**src/rtl/keypad_scan_if.sv**
```systemverilog
// Keypad-side and controller-side signals of the keypad scanner, bundled.
// The scanner takes the slave view; the controller/keypad side takes master.
interface keypad_scan_if #(
  parameter int ROWS       = 4,
  parameter int COLS       = 4,
  parameter int FIFO_DEPTH = 4
);
  localparam int KW = $clog2(ROWS * COLS);
  localparam int CW = $clog2(FIFO_DEPTH + 1);

  logic [ROWS-1:0] RowIn;     // active-low rows, pulled up
  logic [COLS-1:0] ColOut;    // exactly one bit low: the scanned column
  logic            KeyRdy;    // queue non-empty
  logic            KeyRd;     // pop head entry
  logic [KW-1:0]   KeyCode;   // head entry = row*COLS + col
  logic [CW-1:0]   Count;     // entries queued
  logic            Overflow;  // sticky: a press was dropped
  logic            ClrOvf;    // clears Overflow

  modport slave (
    input  RowIn, KeyRd, ClrOvf,
    output ColOut, KeyRdy, KeyCode, Count, Overflow
  );

  modport master (
    output RowIn, KeyRd, ClrOvf,
    input  ColOut, KeyRdy, KeyCode, Count, Overflow
  );
endinterface

```
**src/rtl/keypad_scan_queue.sv**
```systemverilog
// Matrix-keypad scanner: column scan with settle time, single-key debounce on
// press and release, ghost/multi-key rejection, and a key-event FIFO drained
// by the controller through KeyRdy/KeyRd.
module keypad_scan_queue #(
  parameter int ROWS       = 4,
  parameter int COLS       = 4,
  parameter int SETTLE     = 2,
  parameter int DEBOUNCE   = 10,
  parameter int FIFO_DEPTH = 4
) (
  input logic          clk,
  input logic          nRST,
  keypad_scan_if.slave bus
);
  localparam int KW  = $clog2(ROWS * COLS);
  localparam int CW  = $clog2(FIFO_DEPTH + 1);
  localparam int PW  = $clog2(FIFO_DEPTH);
  localparam int RIW = (ROWS > 1) ? $clog2(ROWS) : 1;
  localparam int CIW = (COLS > 1) ? $clog2(COLS) : 1;
  localparam int SW  = $clog2(SETTLE + 1);
  localparam int DW  = $clog2(DEBOUNCE + 1);

  typedef enum logic [1:0] {S_SCAN, S_DEBOUNCE, S_PUSH, S_RELEASE} state_t;

  state_t          state_q, state_d;
  logic [CIW-1:0]  col_q, col_d, col_next;
  logic [RIW-1:0]  row_q, row_d, low_idx;
  logic [SW-1:0]   settle_q, settle_d;
  logic [DW-1:0]   deb_q, deb_d;
  logic [COLS-1:0] col_out_q;
  logic [ROWS-1:0] low, held_pat;
  logic            single_low, push;
  logic [KW-1:0]   push_code;

  logic [KW-1:0]   mem [FIFO_DEPTH];
  logic [PW-1:0]   rd_ptr, wr_ptr;
  logic [CW-1:0]   count_q;
  logic            ovf_q, full, empty, pop, do_push, drop;

  // Row decode: which rows are low, and whether exactly one is.
  always_comb begin
    low        = ~bus.RowIn;
    single_low = (low != '0) && ((low & (low - ROWS'(1))) == '0);
    low_idx    = '0;
    for (int r = 0; r < ROWS; r++) begin
      if (low[r]) low_idx = RIW'(r);
    end
    held_pat  = ~(ROWS'(1) << row_q);
    col_next  = (col_q == CIW'(COLS - 1)) ? '0 : col_q + CIW'(1);
    push_code = KW'(row_q) * KW'(COLS) + KW'(col_q);
  end

  // Scan FSM next-state logic.
  always_comb begin
    // NOTE: every output of this block gets a default first, so no path leaves one unassigned and no latch is inferred.
    state_d  = state_q;
    col_d    = col_q;
    row_d    = row_q;
    settle_d = settle_q;
    deb_d    = deb_q;
    push     = 1'b0;
    case (state_q)
      S_SCAN: begin
        if (settle_q == SW'(SETTLE)) begin
          settle_d = '0;
          if (single_low) begin
            row_d   = low_idx;
            deb_d   = DW'(1);
            state_d = S_DEBOUNCE;
          end else begin
            col_d = col_next;  // idle or ghost pattern: move on
          end
        end else begin
          settle_d = settle_q + SW'(1);
        end
      end
      S_DEBOUNCE: begin
        if (bus.RowIn == held_pat) begin
          deb_d = deb_q + DW'(1);
          if (deb_q + DW'(1) == DW'(DEBOUNCE)) state_d = S_PUSH;
        end else begin
          settle_d = '0;
          state_d  = S_SCAN;
        end
      end
      S_PUSH: begin
        push    = 1'b1;
        deb_d   = '0;
        state_d = S_RELEASE;
      end
      S_RELEASE: begin
        if (&bus.RowIn) begin
          deb_d = deb_q + DW'(1);
          if (deb_q + DW'(1) == DW'(DEBOUNCE)) begin
            deb_d    = '0;
            settle_d = '0;
            col_d    = col_next;
            state_d  = S_SCAN;
          end
        end else begin
          deb_d = '0;  // key still down: restart the release count
        end
      end
      default: state_d = S_SCAN;
    endcase
  end

  // Scan FSM registers; ColOut is registered so it never glitches.
  always_ff @(posedge clk) begin
    // NOTE: sequential state uses non-blocking assignments so every register samples pre-edge values.
    if (!nRST) begin
      state_q   <= S_SCAN;
      col_q     <= '0;
      row_q     <= '0;
      settle_q  <= '0;
      deb_q     <= '0;
      col_out_q <= ~COLS'(1);
    end else begin
      state_q   <= state_d;
      col_q     <= col_d;
      row_q     <= row_d;
      settle_q  <= settle_d;
      deb_q     <= deb_d;
      col_out_q <= ~(COLS'(1) << col_d);
    end
  end

  assign full    = (count_q == CW'(FIFO_DEPTH));
  assign empty   = (count_q == '0);
  assign pop     = bus.KeyRd && !empty;
  assign do_push = push && (!full || pop);
  assign drop    = push && full && !pop;

  // FIFO storage write port.
  always_ff @(posedge clk) begin
    // NOTE: storage is not reset; KeyCode is masked while empty, so stale contents are never visible.
    if (do_push) mem[wr_ptr] <= push_code;
  end

  // FIFO pointers, occupancy and sticky overflow flag (set beats clear).
  always_ff @(posedge clk) begin
    if (!nRST) begin
      rd_ptr  <= '0;
      wr_ptr  <= '0;
      count_q <= '0;
      ovf_q   <= 1'b0;
    end else begin
      if (do_push) wr_ptr <= (wr_ptr == PW'(FIFO_DEPTH - 1)) ? '0 : wr_ptr + PW'(1);
      if (pop)     rd_ptr <= (rd_ptr == PW'(FIFO_DEPTH - 1)) ? '0 : rd_ptr + PW'(1);
      if (do_push && !pop)      count_q <= count_q + CW'(1);
      else if (pop && !do_push) count_q <= count_q - CW'(1);
      if (drop)            ovf_q <= 1'b1;
      else if (bus.ClrOvf) ovf_q <= 1'b0;
    end
  end

  assign bus.ColOut   = col_out_q;
  assign bus.KeyRdy   = !empty;
  assign bus.KeyCode  = empty ? '0 : mem[rd_ptr];
  assign bus.Count    = count_q;
  assign bus.Overflow = ovf_q;
endmodule
```
**src/flat_wrapper.sv**
```systemverilog
// flat-port wrapper written by rule: the top's interface ports become plain ports
module keypad_scan_queue_flat 
#(
  parameter int ROWS       = 4,
  parameter int COLS       = 4,
  parameter int SETTLE     = 2,
  parameter int DEBOUNCE   = 10,
  parameter int FIFO_DEPTH = 4
)
  (clk, nRST, bus_RowIn, bus_KeyRd, bus_ClrOvf, bus_ColOut, bus_KeyRdy, bus_KeyCode, bus_Count, bus_Overflow);
  keypad_scan_if #(.ROWS(ROWS), .COLS(COLS), .FIFO_DEPTH(FIFO_DEPTH)) bus_i ();
  input logic clk;
  input logic nRST;
  input wire logic [$bits(bus_i.RowIn)-1:0] bus_RowIn;
  input wire logic [$bits(bus_i.KeyRd)-1:0] bus_KeyRd;
  input wire logic [$bits(bus_i.ClrOvf)-1:0] bus_ClrOvf;
  output wire logic [$bits(bus_i.ColOut)-1:0] bus_ColOut;
  output wire logic [$bits(bus_i.KeyRdy)-1:0] bus_KeyRdy;
  output wire logic [$bits(bus_i.KeyCode)-1:0] bus_KeyCode;
  output wire logic [$bits(bus_i.Count)-1:0] bus_Count;
  output wire logic [$bits(bus_i.Overflow)-1:0] bus_Overflow;
  assign bus_i.RowIn = bus_RowIn;
  assign bus_i.KeyRd = bus_KeyRd;
  assign bus_i.ClrOvf = bus_ClrOvf;
  assign bus_ColOut = bus_i.ColOut;
  assign bus_KeyRdy = bus_i.KeyRdy;
  assign bus_KeyCode = bus_i.KeyCode;
  assign bus_Count = bus_i.Count;
  assign bus_Overflow = bus_i.Overflow;
  keypad_scan_queue #(.ROWS(ROWS), .COLS(COLS), .SETTLE(SETTLE), .DEBOUNCE(DEBOUNCE), .FIFO_DEPTH(FIFO_DEPTH)) u_core (.clk(clk), .nRST(nRST), .bus(bus_i));
endmodule
```
**config.mk**
```make
export PLATFORM = ihp-sg13g2
export DESIGN_NAME = keypad_scan_queue_flat
export DESIGN_NICKNAME = d
export VERILOG_FILES = /design/src/rtl/keypad_scan_if.sv /design/src/rtl/keypad_scan_queue.sv /design/src/flat_wrapper.sv
export SDC_FILE = /design/constraint.sdc
export NUM_CORES = 1
export LEC_CHECK = 0
export BUFFER_PORTS_ARGS = -buffer_cell sg13g2_buf_2
export CAP_MARGIN = 10
export CORE_UTILIZATION = 40
export DETAILED_ROUTE_END_ITERATION = 8
export GPL_TIMING_DRIVEN = 0
export HOLD_SLACK_MARGIN = 0.1
export PLACE_DENSITY = 0.63
export SETUP_SLACK_MARGIN = 0.5
export SYNTH_ARGS = -nofsm -noshare
export SYNTH_HDL_FRONTEND = slang
export SYNTH_SLANG_ARGS = --single-unit
```
**constraint.sdc**
```tcl
create_clock -name clk -period 4.49 [get_ports clk]
set_clock_uncertainty 0.15 [all_clocks]
set_input_delay 1.347 -clock clk [delete_from_list [all_inputs] [get_ports clk]]
set_output_delay 1.347 -clock clk [all_outputs]
set_load 0.1 [all_outputs]
```
==> metrics.txt, run 1 <==
Final Hold Vio Count=0; cell total after placement=between 300 and 400; Ports=21; list of most frequent post-synthesis cells=dfrbpq_1 (42), nand2_1 (22), mux2_1 (18); HPWL after DPL=4970 microns; Seq/Total Area, Yosys=0.491; busiest grt layer=Metal2; hold buffers post-CTS=0; status=complete, no violations; Place WS=1650 ps; max_cap viols=0; top_reg_cell synth=dfrbpq_1; Ant. Diodes=0; Final period util=0.611; unrepaired setup endpoints after global routing=no; Hold WS=about 140 ps; cell accounting for the most synthesized area=dfrbpq_1; routed vias/inst=approximately 5.5; first-pass GRT wire length=10800 microns; root buf cell=buf_4; Port Buffers=18; routing usage on Metal4=0; CTS max path bufs=2; Crit Path Category=flop to output pin; CP endpoint kind=output pin; Placer Congestion=0.455; Slew Limit Fails=0; clock latency on the worst-skew pair=220 ps; yosys warns=1; vias=1757; Core Util, Final=0.489; fill cell count=610; TritonCTS clock tree=done; crit path DAT=~1200 ps; number of synthesized register bits=42; post-route minimum period=2740 ps; startpoint types=flop; Peak Freq=365 MHz; largest net degree at the start of global routing=9; count leader, synth=dfrbpq_1; initial DRC count=110; Req. time, crit path=2990 ps; Netlist cell types=33; Slowest-stage cell, CP=buf_2; post-CTS resize count=0; share of cells above drive strength 1=0.115; Layout area overhead=16.6%; WL/cell=20.6 microns; Remaining DRCs=0; Total GRT Usage=0.0503; Synth Cell Area=4190 sq um; Peak VDD IR=1240 uV; Setup violations, final=0; top cells by area, synth=dfrbpq_1 (49%), mux2_1 (7.8%), nand2_1 (3.8%), a21oi_1 (3.7%), mux4_1 (3.6%); fin cells=322; Mean Syn Cell Area=between 15 and 20 sq um; initial antenna violation count=0; CTS HTree Levels=3; nets@finish=326; ANT nets after route=0; GRT overflow=0; Most common cell on crit path=buf_1; Die Y=137 microns; Design Area, Final=4890 sq um; slew margin rel.=0.777; Power Density=about 150 nW/um^2; post-route total power=roughly 0.71 mW; CTS sink count=42; Die ar.=18900 sq um; CTS Buf Count=9; tap cell count=0; setup TNS=0 ps; setup repair bufs after CTS=0; Worst-Margin Slew=560 ps; Critical Path Fanout Max=8; Static Leak=334 nW; Metal2 global-route usage=0.135; DRT Pass-1 Iters=4; Worst path max stage delay=210 ps; cell count after synthesis=between 200 and 250; die width=137 microns; clock-pin slew on the worst setup and hold paths=50 ps; row cnt=26; HP Class=flop to flop; Core Box Area=about 10000 sq um; Starting Density=0.419; Final WS setup=1750 ps; Metal3 Use GR=0.0742; max-fanout violation count=0; top cell type's share of synthesized area=0.491; WL final=6650 microns; dpl cell area=between 4000 and 5000 sq um; worst-path cell chain=buf_1, buf_1, or3_1, buf_1, and2_1, buf_2; vias in the first global route=1813
==> power breakdown <==
group          switching [mW]  internal [mW]
Combinational          0.0244         0.0138
Clock                  0.0871         0.0777
Sequential            0.00205          0.507
Total                   0.114          0.598
==> state kept, by name, summed over array words and instances, names as in the netlist, named ones only <==
name and cells:
u_core.deb_q 4, u_core.bus.Count 3, u_core.bus.Overflow 1, u_core.rd_ptr 2
u_core.settle_q 2, u_core.col_q 2, u_core.bus.ColOut 4, u_core.mem 16
u_core.state_q 2, u_core.wr_ptr 2, u_core.row_q 2
==> worst paths after layout <==
path | cells past startpoint | startpoint | slack (ps) | endpoint
worst min-delay path | 2 | u_core.mem[3][3] | 140 | u_core.mem[3][3]
worst max register to register | 5 | u_core.bus.Count[1] | 2950 | u_core.mem[0][2]
worst max-delay path | 6 | u_core.bus.Count[1] | 1750 | bus_KeyCode[0]
worst min register to register | 2 | u_core.mem[3][3] | 140 | u_core.mem[3][3]
==> worst max-delay path, delay by kind of cell, from the launching register on <==
family / cells / cell delay, ps
and+or+nand+nor: 2 / 240
DFF: 1 / 180
buffers and inverters: 4 / 590
==> area by class of cell <==
class                      instances  area (sq um)  share of cell area
buffer                            13           134              0.0275
clock inverter                     6          32.7             0.00668
sequential                        42          2060               0.421
timing repair buffer              28           236              0.0483
inverter                           9          50.8              0.0104
clock buffer                       9           131              0.0267
multi-input combinational        173          1940               0.397
tie                               42           305              0.0624
==> cells in the final DEF, fill, tap and decap left out, types with 4 or more instances in the layout <==
master and instances:
dfrbpq_1 42, tiehi 42, nand2_1 22, buf_2 19, buf_1 18, mux2_1 18, a21oi_1 17, o21ai_1 16
nor2_1 15, inv_1 14, nand2b_1 12, buf_4 12, nor3_1 11, and2_1 10, nand3_1 7, nand3b_1 6
nor2b_1 5, or3_1 4, mux4_1 4, xnor2_1 4
==> cell families after synthesis <==
family / Yosys count / synth area share
AOI/OAI and AO/OA: 41 / 0.0970
xor gates and xnor gates: 7 / 0.0242
buffers and inverters: 22 / 0.0442
DFF: 42 / 0.491
muxes: 22 / 0.114
other: 1 / 0.00173
and+or+nand+nor: 103 / 0.228
==> metal layers <==
metal | wire, microns | vias up
Metal1 | - | 983
Metal2 | 3770 | 754
Metal3 | 2760 | 20
Metal4 | 113 | 0
Metal5 | 0 | -
(Power assumes the default switching activity.)
==> run 2, diff against run 1 <==
==> constraint.sdc (replaced) <==
create_clock -name clk -period 2.74 [get_ports clk]
set_clock_uncertainty 0.15 [all_clocks]
set_input_delay 0.822 -clock clk [delete_from_list [all_inputs] [get_ports clk]]
set_output_delay 0.822 -clock clk [all_outputs]
set_load 0.1 [all_outputs]
==> metrics.txt, run 2 (synthesis results as in run 1) <==
Die ar.=18900 sq um (unchanged); unrepaired setup endpoints after global routing=no; switching power of the nets=0.184 mW (+62%); Final Hold Vio Count=0 (unchanged); Remaining DRCs=0 (unchanged); Core Box Area=10000 sq um (unchanged); Peak Freq=472 MHz; first-pass GRT wire length=10600 microns (-1.7%); fill cell count=594 (-2.6%); routed vias/inst=5.37 (-1.6%); Ports=21 (unchanged); Peak VDD IR=1810 uV (+46%); Layout area overhead=17.6%; status=complete, no violations; HP Class=flop to flop; tap cell count=0 (unchanged); Critical Path Fanout Max=8 (unchanged); Final period util=0.774; switching share of power=0.158 (-0.00185); Power Density=237 nW/um^2 (+63%); setup TNS=0 ps (unchanged); Port Buffers=18 (unchanged); commonest non-fill, non-tap cell in the layout=tiehi; Core Util, Final=0.493 (+0.00399); Worst-Margin Slew=584 ps (+24.4 ps); DRT Pass-1 Iters=4 (unchanged); Ant. Diodes=0 (unchanged); row cnt=26 (unchanged); Hold WS=141 ps (-2.54 ps); Die Y=137 microns (unchanged); power share of the clock group=0.234 (+0.002); Multi-input gate area=1950 sq um (+0.37%); Placer Congestion=0.455 (about the same); GRT overflow=0 (unchanged); CP endpoint kind=output pin; Crit Path Category=flop to output pin; Setup violations, final=0 (unchanged); root buf cell=buf_4; share of cells above drive strength 1=0.133 (+0.0182); max-fanout violation count=0 (unchanged); hold buffers post-CTS=0 (unchanged); setup repair bufs after CTS=0 (unchanged); Total GRT Usage=0.0491 (-0.00121); HPWL after DPL=4860 microns (-2.2%); clock-pin slew on the worst setup and hold paths=50 ps (about the same); Slew Limit Fails=0 (unchanged); CTS Buf Count=9 (unchanged); startpoint types=flop; crit path DAT=1150 ps (-90 ps); CTS HTree Levels=3 (unchanged); initial DRC count=103 (-6.4%); TritonCTS clock tree=done; vias=1734 (-1.3%); ANT nets after route=0 (unchanged); CTS sink count=42 (unchanged); Largest Register=u_core.mem; Starting Density=0.419 (unchanged); largest net degree at the start of global routing=9 (unchanged); internal power=0.985 mW (+65%); post-route minimum period=~2100 ps; slew margin rel.=0.767 (-0.00972); WL final=6410 microns (-3.5%); combinational share of power=0.053 (about the same); max_cap viols=0 (unchanged); flip-flop and latch area=2060 sq um (about the same); Sequential Power Share=0.713 (-0.002); most frequent cells in the layout=tiehi (42), dfrbpq_1 (41), nand2_1 (22); CTS max path bufs=2 (unchanged); clock latency on the worst-skew pair=220 ps (about the same); vias in the first global route=1769 (-2.4%); die width=137 microns (unchanged); Static Leak=337 nW (+0.75%); max FFs per register=16 (unchanged); initial antenna violation count=0 (unchanged); WL/cell=19.8 microns (-3.8%); nets@finish=326 (unchanged); post-CTS resize count=0 (unchanged); Req. time, crit path=1770 ps (-1220 ps)
==> run 2: path summary, 6_finish.rpt <==
| path | start | cells past startpoint | slack [ps] | end |
|---|---|---|---|---|
| worst min-delay path | u_core.mem[2][3] | 2 | 140 | u_core.mem[2][3] |
| worst max register to register | u_core.bus.Count[1] | 5 | 1190 | u_core.mem[0][0] |
| worst max-delay path | u_core.bus.Count[1] | 6 | 620 | bus_KeyCode[0] |
| worst min register to register | u_core.mem[2][3] | 2 | 140 | u_core.mem[2][3] |
==> run 2: cell type report <==
type                            instances  area share
Sequential cell                        42       0.418
Multi-Input combinational cell        173       0.395
Tie cell                               42      0.0619
Timing Repair Buffer                   28      0.0523
Clock buffer                           10      0.0280
Buffer                                 13      0.0276
Inverter                                9      0.0103
Clock inverter                          6     0.00663
==> run 2: routing by layer <==
metal | routed length (microns) | share of wire | vias to the layer above | global-route usage
Metal1 | - | - | 983 | -
Metal5 | 0 | 0 | - | 0
Metal4 | 91 | 0.014 | 0 | 0
Metal2 | 3580 | 0.56 | 725 | 0.125
Metal3 | 2740 | 0.43 | 26 | 0.0777
==> run 2: critical path, stage by stage (launching register included) <==
cell and delay [ps]:
dfrbpq_2 190, buf_1 70, buf_1 150, or3_1 120, buf_2 110, and2_2 120
buf_4 160
==> run 2: power groups by stage <==
stage               sequential (mW)  clock [mW]  combinational (mW)
global route                  0.833       0.308              0.0696
finish                        0.834       0.274              0.0619
global placement              0.845           0              0.0588
CTS                           0.834       0.283              0.0616
detailed placement            0.845           0              0.0613
floorplan                     0.851           0              0.0384
==> run 2: per-stage QoR <==
stage | cell area [sq um] | instances | setup slack (ps) | total power, mW
floorplan | 4500 | 279 | 528 | 0.890
global placement | 4660 | 297 | 583 | 0.904
detailed placement | 4740 | 307 | 440 | 0.906
CTS | 4910 | 323 | 547 | 1.18
global route | 4930 | 323 | 530 | 1.21
finish | 4930 | 323 | 621 | 1.17
